<file path="config.mk">
export PLATFORM = ihp-sg13g2
export DESIGN_NAME = pipeline_ctrl
export DESIGN_NICKNAME = d
export VERILOG_FILES = /design/src/rtl/pipeline_ctrl.sv
export SDC_FILE = /design/constraint.sdc
export NUM_CORES = 1
export LEC_CHECK = 0
export BUFFER_PORTS_ARGS = -buffer_cell sg13g2_buf_1
export CAP_MARGIN = 20
export CORE_AREA = 20 20 116 119
export CTS_CLUSTER_DIAMETER = 120
export DETAILED_ROUTE_END_ITERATION = 8
export DIE_AREA = 0 0 136 139
export GPL_TIMING_DRIVEN = 0
export PLACE_DENSITY = 0.81
export SYNTH_ARGS = -nofsm -noshare
export SYNTH_HDL_FRONTEND = slang
export SYNTH_SLANG_ARGS = --single-unit
</file>
<file path="constraint.sdc">
create_clock -name clk -period 1.6 [get_ports clk]
set_input_delay 0.24 -clock clk [delete_from_list [all_inputs] [get_ports clk]]
set_output_delay 0.24 -clock clk [all_outputs]
set_load 0.02 [all_outputs]
</file>
<file path="src/rtl/pipeline_ctrl.sv">
// Hazard and sequencing controller for the five-stage RISC-V pipeline:
// operand forwarding, load-use stalls, branch flushes and a memory-wait freeze FSM.
module pipeline_ctrl #(
  parameter int TIMEOUT = 64,
  parameter int CNT_W   = 16
) (
  input  logic             clk,
  input  logic             rst_n,
  input  logic [4:0]       Rs1D,
  input  logic [4:0]       Rs2D,
  input  logic [4:0]       Rs1E,
  input  logic [4:0]       Rs2E,
  input  logic [4:0]       RdE,
  input  logic [1:0]       ResultSrcE,
  input  logic             PCSrcE,
  input  logic [4:0]       RdM,
  input  logic [4:0]       RdW,
  input  logic             RegWriteM,
  input  logic             RegWriteW,
  input  logic             MemReqM,
  input  logic             MemDoneM,
  output logic [1:0]       ForwardAE,
  output logic [1:0]       ForwardBE,
  output logic             StallF,
  output logic             StallD,
  output logic             StallE,
  output logic             StallM,
  output logic             StallW,
  output logic             FlushD,
  output logic             FlushE,
  output logic             MemStartM,
  output logic             MemErr,
  output logic [CNT_W-1:0] StallCount,
  output logic [CNT_W-1:0] FlushCount
);

  localparam int WW = (TIMEOUT > 1) ? $clog2(TIMEOUT) : 1;

  typedef enum logic [0:0] {RUN, MEM_WAIT} state_t;

  state_t        state, state_next;
  logic [WW-1:0] wait_cnt, wait_cnt_next;
  logic          freeze, mem_start, err_set, timeout_hit, lw_stall;

  // Memory-stage result wins over Writeback since it is the younger value.
  function automatic logic [1:0] fwd_sel(input logic [4:0] rs,
                                         input logic wr_m, input logic [4:0] rd_m,
                                         input logic wr_w, input logic [4:0] rd_w);
    if (wr_m && (rd_m != 5'd0) && (rd_m == rs))      return 2'b10;
    else if (wr_w && (rd_w != 5'd0) && (rd_w == rs)) return 2'b01;
    else                                              return 2'b00;
  endfunction

  assign ForwardAE = fwd_sel(Rs1E, RegWriteM, RdM, RegWriteW, RdW);
  assign ForwardBE = fwd_sel(Rs2E, RegWriteM, RdM, RegWriteW, RdW);

  assign lw_stall = (ResultSrcE == 2'b01) && (RdE != 5'd0) &&
                    ((Rs1D == RdE) || (Rs2D == RdE));

  always_ff @(posedge clk or negedge rst_n) begin
    if (!rst_n) begin
      state    <= RUN;
      wait_cnt <= '0;
    end else begin
      state    <= state_next;
      wait_cnt <= wait_cnt_next;
    end
  end

  // Freeze is released in the completion or timeout cycle so the pipeline advances at that edge.
  always_comb begin
    state_next    = state;
    wait_cnt_next = wait_cnt;
    freeze        = 1'b0;
    mem_start     = 1'b0;
    err_set       = 1'b0;
    timeout_hit   = (wait_cnt == WW'(TIMEOUT - 1));
    case (state)
      RUN: begin
        if (MemReqM) begin
          mem_start     = 1'b1;
          freeze        = 1'b1;
          state_next    = MEM_WAIT;
          wait_cnt_next = '0;
        end
      end
      MEM_WAIT: begin
        if (MemDoneM) begin
          state_next = RUN;
        end else if (timeout_hit) begin
          err_set    = 1'b1;
          state_next = RUN;
        end else begin
          freeze        = 1'b1;
          wait_cnt_next = wait_cnt + 1'b1;
        end
      end
      default: state_next = RUN;
    endcase
  end

  assign MemStartM = rst_n & mem_start;
  assign StallF    = rst_n & (freeze | lw_stall);
  assign StallD    = rst_n & (freeze | lw_stall);
  assign StallE    = rst_n & freeze;
  assign StallM    = rst_n & freeze;
  assign StallW    = rst_n & freeze;
  assign FlushD    = rst_n & ~freeze & PCSrcE;
  assign FlushE    = rst_n & ~freeze & (lw_stall | PCSrcE);

  // Counters saturate at all-ones; MemErr is sticky until reset.
  always_ff @(posedge clk or negedge rst_n) begin
    if (!rst_n) begin
      StallCount <= '0;
      FlushCount <= '0;
      MemErr     <= 1'b0;
    end else begin
      if ((freeze || lw_stall) && (StallCount != '1))
        StallCount <= StallCount + 1'b1;
      if (!freeze && PCSrcE && (FlushCount != '1))
        FlushCount <= FlushCount + 1'b1;
      if (err_set)
        MemErr <= 1'b1;
    end
  end

endmodule

</file>
# Yosys cells after proc, flatten, opt, wreduce, memory -nomap -nowiden
# Index checks and enable logic that the tools add are counted.
[totals]
reg_bits = 40
word_cells = 65
[op_classes]
n_addsub = 3
eq_ne = 13
n_mux = 16
bitwise = 10
n_reduce_logical = 18
[ops]
columns = ["cell", "count"]
rows = [
  ["adder 16 x 1 -> 16 bit, second input constant", 2],
  ["inequality test 16 bit, second input constant", 2],
  ["equality test 5 bit", 6],
  ["2-to-1 mux 6 bit", 3],
  ["nonzero test 5 bit", 3],
  ["case mux 6 bit (2 select lines)", 1],
  ["logical AND 1 bit", 11],
  ["2-to-1 mux 1 bit", 9],
  ["adder 6 x 1 -> 6 bit, second input constant", 1],
  ["bitwise AND 1 bit", 6],
  ["equality test 6 bit, second input constant", 1],
  ["inequality test 2 bit, second input constant", 3],
  ["2-to-1 mux 2 bit", 2],
  ["AND reduction 3 bit", 1],
  ["equality test 2 x 1 -> 1 bit, second input constant", 1],
  ["logical OR 1 bit", 2],
  ["NOT 1 bit", 2],
  ["bitwise OR 1 bit", 2],
  ["case mux 1 bit (2 select lines)", 1],
  ["logical NOT 1 bit", 1],
]

# Depth between registers and ports, before layout
# Gate-level depths: netlist (run 1).
[logic_depth]
ltp_word = 7
ltp_mapped = 9
ltp_nobuf = 7

# Worst setup path before layout (run 1)
# Ideal clock, no wire load.
[synth_path]
path_type = "register to output"
startpoint = "reg wait_cnt[0]"
endpoint = "out StallF"
arrival_time_ps = 1369
t_required_ps = 1360
slack_ps = -9
stages_incl_launch_ff = 10
path_cell_list = "dfrbpq_1 -> nand4_1 -> o21ai_1 -> and2_1 -> buf_8 -> o21ai_1 -> buf_2 -> buf_2 -> and2_1 -> buf_1"
[synth_via]
elab_chain_cells = 6
[synth_lines]
columns = ["item", "line", "source"]
rows = [
  ["start: declaration", "42", "logic [WW-1:0] wait_cnt, wait_cnt_next;"],
  ["start signal: assignment", "66", "wait_cnt <= wait_cnt_next;"],
  ["equality test 6 bit", "77", "timeout_hit = (wait_cnt == WW'(TIMEOUT - 1));"],
  ["2-to-1 mux 1 bit", "90", "end else if (timeout_hit) begin"],
  ["2-to-1 mux 1 bit", "88", "if (MemDoneM) begin"],
  ["case mux 1 bit (2 select lines)", "78", "case (state)"],
  ["bitwise OR 1 bit", "--", ""],
  ["bitwise AND 1 bit", "--", ""],
  ["end: declaration", "24", "output logic StallF,"],
]
# No other way between the ends.

# Worst setup path in the final report (run 1)
[layout_path]
startpoint = "reg wait_cnt[0]"
endpoint = "out StallF"
[layout_via]
elab_chain_cells = 6
[layout_lines]
columns = ["item", "line", "source"]
rows = [
  ["equality test 6 bit", "77", ""],
  ["2-to-1 mux 1 bit", "90", ""],
  ["2-to-1 mux 1 bit", "88", ""],
  ["case mux 1 bit (2 select lines)", "78", ""],
  ["bitwise OR 1 bit", "103", "assign StallF = rst_n & (freeze | lw_stall);"],
  ["bitwise AND 1 bit", "103", ""],
]
# No other way between the ends.

==> key figures, run 1 <==
Power and ir drop
  • Lkg Pwr: 265 nW
  • Power per cell area: 513 nW/um^2
  • Peak VDD IR: 0.00829 V
  • Overall Power: 2.66 mW

Setup path
  • R2r setup slk: 0.13 ns
  • Data required, critical path: 1.36 ns
  • Arrival @ worst endpoint: 1.36 ns
  • WS Path Type: reg2out
  • CP endpoint kind: primary output
  • Critical path peak fanout: 3
  • Worst Setup Start Kind: flip-flop

Logic synthesis
  • Area contributors post-synth: dfrbpq_1, xor2_1, xnor2_1
  • Synth unique cells: 28
  • Syn. warnings: 1
  • Most numerous cell in the Yosys netlist: dfrbpq_1
  • Syn avg cell area: 17.4 um^2
  • Top-area cell type share of the netlist area: 0.477
  • Synthesized net count: 280
  • Post-synth top cells: dfrbpq_1, xor2_1, xnor2_1
  • Register area share after synthesis: 0.477
  • Flops & latches, synth: 40
  • Commonest register cell after synthesis: dfrbpq_1
  • Yosys top cell by area: dfrbpq_1
  • Synth Instances: 236
  • Post-Syn Area: 4110 um^2

STA
  • Period Utilization, post-route: 1.00
  • Pins over their fanout limit: 0
  • Final setup viols: 1
  • Least-Margin Pin Slew: 0.277 ns
  • Final Skew: 0.00564 ns
  • Max_slew headroom: 0.890
  • Max-slew violations: 0
  • Setup TNS: -0.000201 ns
  • Unrepaired setup endpoints after global routing: true
  • Fin worst setup slack: -0.000201 ns
  • Final Hold Vio Count: 0
  • Tmin final: 1.60 ns
  • F_max: 625 MHz

Placed design
  • IO Port Bufs: 88
  • Place WS: -0.331 ns
  • GPL Wtd Cong: 0.590
  • Inst Count DP: 332
  • Post-DP HPWL: 7.28 mm
  • DP Area: 4810 um^2

Layout
  • Antenna diodes: 0
  • Fraction of layout cells with a size suffix above 1: 0.0879
  • Final nets: 410
  • P&R area growth vs syn: 25.9%
  • Finished Cell Area: 5180 um^2
  • Final Non-Filler Cells: 364

Floorplan
  • FP Rows: 25
  • Die ar.: 18900 um^2
  • Area of the core: 9030 um^2
  • Die Y-Extent: 139 um
  • N_taps: 0
  • Initial Util: 0.455
  • Die span in x: 136 um
  • I/O Pins: 89

Global route
  • Largest net degree at the start of global routing: 9
  • Number of global-route vias before repair: 2163
  • Global-route wire length before repair: 14.2 mm
  • GRT Overall Usage: 0.0696
  • Global route overflow: 0
  • Initial antenna violation count: 0

Clock network
  • Number of clock sinks: 40
  • Clk buf depth: 2
  • CTS Buf Count: 9
  • H-tree depth: 3
  • Clock Latency Late Sink: 0.22 ns
  • Root Driver: buf_4
  • CTS tree: built
  • Clk slew on worst S/H paths: 0.04 ns
  • Hold-fix buffers at CTS: 0

Route
  • Initial DRC count: 159
  • Wire length on Metal2: 5.21 mm
  • Routed via count: 2077
  • Drt pass-1 iters: 4
  • DRT antenna net count: 0
  • Residual DRC: 0
  • DR WL Metal3: 3.79 mm
  • Via/cell ratio: 5.71
  • Routed wire length per instance: 25.7 um
  • Routed WL: 9.36 mm
  • Metal4 wire length: 355 um

Run status
  • Failing checks: setup timing
  • Outcome: complete, but fails checks

Hold path
  • Hold crit path type: in2reg

Flow run
  • MaxCap Viol Count: 0
==> cells in the final DEF, fill, tap and decap left out, types with 4 or more instances in the layout <==
| cell type | Yosys | layout |
|---|---|---|
| nor2_1 | 10 | 8 |
| nand2_1 | 13 | 11 |
| buf_4 | 0 | 9 |
| nor4_1 | 5 | 5 |
| a21oi_1 | 11 | 11 |
| buf_2 | 2 | 6 |
| xnor2_1 | 25 | 25 |
| buf_1 | 4 | 117 |
| and3_1 | 7 | 7 |
| xor2_1 | 27 | 27 |
| o21ai_1 | 12 | 12 |
| a21o_1 | 6 | 6 |
| nor3_1 | 6 | 5 |
| nand4_1 | 12 | 12 |
| nand3_1 | 15 | 15 |
| dfrbpq_2 | 0 | 4 |
| or4_1 | 5 | 5 |
| dfrbpq_1 | 40 | 36 |
| and2_1 | 13 | 11 |
| nand2b_1 | 4 | 4 |
| inv_1 | 7 | 7 |
==> worst paths after layout <==
| check | start | endpoint | depth (start not counted) |
|---|---|---|---|
| max in group asynchronous | rst_n | state | 3 |
| setup reg to reg | wait_cnt[0] | FlushCount[3] | 8 |
| hold / removal | MemReqM | wait_cnt[5] | 3 |
| min in group asynchronous | rst_n | StallCount[2] | 2 |
| setup / recovery | wait_cnt[0] | StallF | 9 |
| hold reg to reg | StallCount[7] | StallCount[7] | 1 |
==> cell type report <==
class,instances,area [um^2]
Fill cell,501,3850
Multi-Input combinational cell,181,2050
Sequential cell,40,1970
Timing Repair Buffer,121,934
Clock buffer,9,131
Inverter,8,56.2
Buffer,5,39.9
==> state kept, by name (all words and copies together) (netlist names) <==
register    flops
FlushCount     16
StallCount     16
wait_cnt        6
MemErr          1
state           1
==> worst max-delay path, cell delays in order, from the launching register on <==
cell and delay, ns:
dfrbpq_2 0.20, nand4_1 0.14, o21ai_1 0.15, and2_2 0.15, o21ai_1 0.07, buf_2 0.11, buf_8 0.08, and2_2 0.09
buf_2 0.08, buf_8 0.08
==> through the flow <==
stage / hold WS [ns] / utilization
after global routing: 0.211 / 0.574
after global placement: 0.281 / 0.526
after floorplan: 0.277 / -
after detailed placement: 0.287 / 0.533
final: 0.228 / 0.574
after CTS: 0.208 / 0.577
==> per-layer routing <==
layer   vias to the layer above  global-route usage  share of wire
Metal1                     1102                   -              -
Metal5                        -                   0              0
Metal3                       62              0.0996           0.41
Metal2                      913               0.181           0.56
Metal4                        0             0.00681          0.038
==> repair_timing <==
item | 4_1_cts | 5_1_grt
setup buffers | 38 | 4
pin swaps | 7 | 4
gates resized for setup | 13 | 10
endpoints found under the setup margin | 17 | 25
==> where the power goes <==
group / switching, mW / internal, mW
registers: 0.111 / 1.59
logic: 0.316 / 0.223
clock network: 0.214 / 0.206
total: 0.641 / 2.02
==> cells by family after synthesis <==
group,synth area share
AOI/OAI and AO/OA,0.0719
muxes,0.00441
buffers and inverters,0.0309
xor gates and xnor gates,0.184
DFF,0.477
and+or+nand+nor,0.233
(Power assumes the default switching activity.)
==> inputs of run 2 (changes only) <==
--- a/config.mk
+++ b/config.mk
@@ -7,10 +7,10 @@
 export LEC_CHECK = 0
 export BUFFER_PORTS_ARGS = -buffer_cell sg13g2_buf_1
 export CAP_MARGIN = 20
-export CORE_AREA = 20 20 116 119
+export CORE_AREA = 20 20 106 130
 export CTS_CLUSTER_DIAMETER = 120
 export DETAILED_ROUTE_END_ITERATION = 8
-export DIE_AREA = 0 0 136 139
+export DIE_AREA = 0 0 126 150
 export GPL_TIMING_DRIVEN = 0
 export PLACE_DENSITY = 0.81
 export SYNTH_ARGS = -nofsm -noshare
==> key figures, run 2 (same netlist as run 1, synthesis figures left out) <==
Layout
  • Multi-input logic area: 2030 um^2
  • P&R area growth vs syn: 25.6%
  • Fraction of layout cells with a size suffix above 1: 0.0765
  • Final nets: 412
  • Fillers: 514
  • Most common cell after layout, fill and taps aside: buf_1
  • Biggest regs: FlushCount: 16 flops, StallCount: 16 flops, wait_cnt: 6 flops
  • Antenna diodes: 0
  • Commonest cells after routing, fill and taps aside: buf_1, dfrbpq_1, xor2_1
  • Final core occ: 0.571
  • Reg area: 1970 um^2

Clock network
  • Root Driver: buf_4
  • Clk slew on worst S/H paths: 0.04 ns
  • H-tree depth: 3
  • Clock Latency Late Sink: 0.22 ns
  • Clk buf depth: 2
  • Number of clock sinks: 40
  • CTS Buf Count: 9
  • CTS tree: built

Power and ir drop
  • Lkg Pwr: 265 nW
  • Seq pwr share: 0.640
  • Overall Power: 2.66 mW
  • Cell internal pwr: 2.02 mW
  • Combinational power share: 0.201
  • Clock Power Share: 0.159
  • Sw Ratio: 0.243
  • Peak VDD IR: 0.00335 V
  • Sw power: 647 uW
  • Power per cell area: 516 nW/um^2

Flow run
  • MaxCap Viol Count: 0

Route
  • Routed wire length per instance: 25.6 um
  • Residual DRC: 0
  • Initial DRC count: 89
  • DRT antenna net count: 0
  • Via/cell ratio: 5.69
  • Routed WL: 9.37 mm
  • Drt pass-1 iters: 4
  • Routed via count: 2083

Placed design
  • IO Port Bufs: 88
  • GPL Wtd Cong: 0.610
  • Post-DP HPWL: 7.15 mm
  • Place WS: -0.352 ns

Floorplan
  • Die ar.: 18900 um^2
  • N_taps: 0
  • Die span in x: 126 um
  • I/O Pins: 89
  • Area of the core: 9040 um^2
  • Initial Util: 0.455
  • FP Rows: 28
  • Die Y-Extent: 150 um

STA
  • Max_slew headroom: 0.881
  • Fin worst setup slack: 0.0414 ns
  • Unrepaired setup endpoints after global routing: true
  • Pins over their fanout limit: 0
  • Least-Margin Pin Slew: 0.298 ns
  • Final Skew: 0.00236 ns
  • Final setup viols: 0
  • Fin Hold WS: 0.217 ns
  • Tmin final: 1.56 ns
  • Final Hold Vio Count: 0
  • Period Utilization, post-route: 0.974
  • Setup TNS: 0 ns
  • F_max: 642 MHz
  • Max-slew violations: 0

Setup path
  • Critical path peak fanout: 4
  • Data required, critical path: 1.36 ns
  • FF-to-FF Start: wait_cnt[3]
  • WS Path Type: reg2out
  • Worst Setup Start Kind: flip-flop
  • Arrival @ worst endpoint: 1.32 ns
  • Worst setup path start: wait_cnt[3]
  • CP endpoint kind: primary output

Global route
  • Global route overflow: 0
  • GRT Overall Usage: 0.0688
  • Global-route wire length before repair: 14.2 mm
  • Initial antenna violation count: 0
  • Largest net degree at the start of global routing: 9
  • Number of global-route vias before repair: 2139

Run status
  • Outcome: completed

Hold path
  • Min-delay src: MemReqM
  • Hold crit path type: in2reg
-- run 2: changes by cell type in the layout (fill, tap and decap cells not counted), moves of 2 or more --
cell     before  now
nand2_1      11   13
nand2_2       2    0
nor2_2        3    1
buf_2         6    8
nor2_1        8   10
-- run 2: cell type report --
type,count,area share
multi-input combinational,181,0.394
sequential,40,0.381
timing repair buffer,123,0.181
inverter,8,0.0109
clock buffer,9,0.0253
buffer,5,0.00773
-- run 2: power groups by stage --
stage | Sequential (mW) | Clock, mW | Combinational, mW
floorplan | 1.78 | 0 | 0.218
global placement | 1.71 | 0 | 0.480
detailed placement | 1.72 | 0 | 0.502
CTS | 1.70 | 0.433 | 0.535
global route | 1.72 | 0.466 | 0.588
finish | 1.70 | 0.423 | 0.537
-- run 2: repair_timing --
action	CTS	global route
setup buffers	26	10
hold buffers	0	0
resized for setup	11	8
pin swaps	4	7
endpoints found under the setup margin	17	19
-- run 2: stage by stage --
stage,area [um^2],cells
3_5_place_dp,4820,333
3_3_place_gp,4750,324
4_1_cts,5130,364
6_report,5160,366
5_1_grt,5160,366
2_1_floorplan,4110,236
-- run 2: per-layer routing --
metal / global-route usage / routed length [um]
Metal3: 0.0999 / 4100
Metal2: 0.183 / 5020
Metal5: 0 / 0
Metal4: 0.00433 / 255
-- run 2: critical path, stage by stage (launching register included) --
cell and delay [ns]:
dfrbpq_2 0.19, nand4_1 0.14, o21ai_1 0.16, and2_2 0.14, o21ai_1 0.05, buf_2 0.10, buf_8 0.08, and2_1 0.08
buf_2 0.08, buf_8 0.08
-- run 2: path summary, 6_finish.rpt --
kind / depth (start not counted) / end / slack, ns
setup / recovery: 9 / StallF / 0.04
hold / removal: 3 / wait_cnt[5] / 0.22
setup reg to reg: 8 / FlushCount[3] / 0.11
hold reg to reg: 1 / StallCount[12] / 0.29
max in group asynchronous: 4 / StallCount[0] / 0.86
min in group asynchronous: 2 / wait_cnt[5] / 0.32
==> inputs of run 3 (changes only) <==
--- a/config.mk
+++ b/config.mk
@@ -7,12 +7,12 @@
 export LEC_CHECK = 0
 export BUFFER_PORTS_ARGS = -buffer_cell sg13g2_buf_1
 export CAP_MARGIN = 20
-export CORE_AREA = 20 20 106 130
+export CORE_AREA = 20 20 99 121
 export CTS_CLUSTER_DIAMETER = 120
 export DETAILED_ROUTE_END_ITERATION = 8
-export DIE_AREA = 0 0 126 150
+export DIE_AREA = 0 0 119 141
 export GPL_TIMING_DRIVEN = 0
-export PLACE_DENSITY = 0.81
+export PLACE_DENSITY = 0.9
 export SYNTH_ARGS = -nofsm -noshare
 export SYNTH_HDL_FRONTEND = slang
 export SYNTH_SLANG_ARGS = --single-unit
==> constraint.sdc (replaced) <==
create_clock -name clk -period 2 [get_ports clk]
set_input_delay 0.3 -clock clk [delete_from_list [all_inputs] [get_ports clk]]
set_output_delay 0.3 -clock clk [all_outputs]
set_load 0.02 [all_outputs]
==> key figures, run 3 (same netlist as run 1, synthesis figures left out) <==
Floorplan
  • FP Rows: 26
  • N_taps: 0
  • Die Y-Extent: 141 um
  • Area of the core: 7740 um^2
  • Die ar.: 16800 um^2
  • Die span in x: 119 um
  • Initial Util: 0.531
  • I/O Pins: 89

Setup path
  • FF-to-FF Start: wait_cnt[1]
  • CP endpoint kind: primary output
  • FF-to-FF path depth: 8
  • Data required, critical path: 1.70 ns
  • Arrival @ worst endpoint: 1.58 ns
  • Worst Setup Start Kind: flip-flop
  • R2r setup slk: 0.47 ns
  • Critical R2R Capture: FlushCount[11]
  • WS Path Type: reg2out
  • Critical path peak fanout: 8

Clock network
  • Hold-fix buffers at CTS: 0
  • CTS tree: built
  • Number of clock sinks: 40
  • Clock Latency Late Sink: 0.23 ns
  • CTS Buf Count: 9
  • Clk buf depth: 2
  • Root Driver: buf_4
  • H-tree depth: 3
  • Clk slew on worst S/H paths: 0.04 ns

Global route
  • Global route overflow: 0
  • Number of global-route vias before repair: 2085
  • Global-route wire length before repair: 13.8 mm
  • GRT Overall Usage: 0.0762
  • Initial antenna violation count: 0
  • Largest net degree at the start of global routing: 9

Layout
  • Final nets: 397
  • P&R area growth vs syn: 22.2%
  • Reg area: 1970 um^2
  • Biggest regs: FlushCount: 16 flops, StallCount: 16 flops, wait_cnt: 6 flops
  • Multi-input logic area: 2020 um^2
  • Commonest cells after routing, fill and taps aside: buf_1, dfrbpq_1, xor2_1
  • Antenna diodes: 0
  • Fillers: 391
  • Most common cell after layout, fill and taps aside: buf_1
  • Fraction of layout cells with a size suffix above 1: 0.0541
  • Final Non-Filler Cells: 351
  • Final core occ: 0.649

STA
  • Pins over their fanout limit: 0
  • Final Skew: 0.00427 ns
  • Fin Hold WS: 0.286 ns
  • Max-slew violations: 0
  • Unrepaired setup endpoints after global routing: false
  • Period Utilization, post-route: 0.941
  • Final setup viols: 0
  • Least-Margin Pin Slew: 0.278 ns
  • Tmin final: 1.88 ns
  • Final Hold Vio Count: 0
  • Setup TNS: 0 ns
  • F_max: 531 MHz
  • Fin worst setup slack: 0.117 ns
  • Max_slew headroom: 0.889

Route
  • Drt pass-1 iters: 4
  • Initial DRC count: 96
  • Residual DRC: 0
  • Max layer used: Metal4
  • Routed via count: 2003
  • Routed wire length per instance: 25.5 um
  • DR WL Metal3: 3.89 mm
  • Routed WL: 8.96 mm
  • Via/cell ratio: 5.71
  • DRT antenna net count: 0
  • Wire length on Metal2: 4.86 mm
  • Metal4 wire length: 212 um

Run status
  • Outcome: completed

Hold path
  • Hold EP: wait_cnt[5]
  • Min-delay src: MemReqM
  • Hold crit path type: in2reg
  • Hold depth: 3

Placed design
  • Post-DP HPWL: 7.48 mm
  • Inst Count DP: 332
  • GPL Wtd Cong: 0.610
  • Place WS: -0.0710 ns
  • IO Port Bufs: 88

Power and ir drop
  • Clock Power Share: 0.158
  • Combinational power share: 0.196
  • Seq pwr share: 0.646
  • Cell internal pwr: 1.61 mW
  • Lkg Pwr: 195 nW
  • Sw power: 508 uW
  • Peak VDD IR: 0.00221 V
  • Power per cell area: 421 nW/um^2
  • Sw Ratio: 0.240

Flow run
  • MaxCap Viol Count: 0
-- run 3: worst max path at each step --
| stage | startpoint | end | slack [ns] | cells past startpoint |
|---|---|---|---|---|
| final | wait_cnt[1] | StallF | 0.12 | 11 |
| after CTS | wait_cnt[1] | StallF | 0.002 | 11 |
| after floorplan | wait_cnt[0] | StallF | 0.33 | 9 |
| after detailed placement | wait_cnt[0] | StallF | -0.07 | 11 |
| after global placement | rst_n | StallM | -0.001 | 5 |
| after global routing | wait_cnt[1] | StallF | 0.004 | 11 |
-- run 3: routing by layer --
metal	track usage	vias to the layer above
Metal4	0.00173	0
Metal1	-	1086
Metal2	0.207	885
Metal3	0.109	32
Metal5	0	-
-- run 3: critical path: stages, from the launching register on --
cell and delay (ns):
dfrbpq_2 0.22, nand4_1 0.15, o21ai_1 0.16, and2_1 0.13
buf_8 0.09, o21ai_1 0.06, buf_2 0.10, buf_2 0.09
buf_4 0.10, and2_1 0.08, buf_1 0.06, buf_1 0.11
-- run 3: power by group through the flow --
stage | clock network (mW) | logic, mW | registers [mW]
finish | 0.335 | 0.415 | 1.37
floorplan | 0 | 0.175 | 1.42
global placement | 0 | 0.383 | 1.37
detailed placement | 0 | 0.400 | 1.38
global route | 0.375 | 0.449 | 1.38
CTS | 0.341 | 0.403 | 1.37
-- run 3: area by class of cell --
type,count,share of cell area
clock buffer,9,0.0260
buffer,7,0.0141
multi-input combinational,181,0.403
sequential,40,0.391
inverter,8,0.0112
timing repair buffer,106,0.155
-- run 3: per-stage QoR --
step	total power [mW]	area (um^2)
final	2.12	5020
after global routing	2.20	5020
after CTS	2.11	4960
after detailed placement	1.78	4810
after global placement	1.75	4750
after floorplan	1.60	4110
-- run 3: timing repair --
item | in CTS | in global routing
setup buffers | 2 | 8
pin swaps | 2 | 3
setup endpoints to repair | 2 | 2
gates resized for setup | 2 | 3
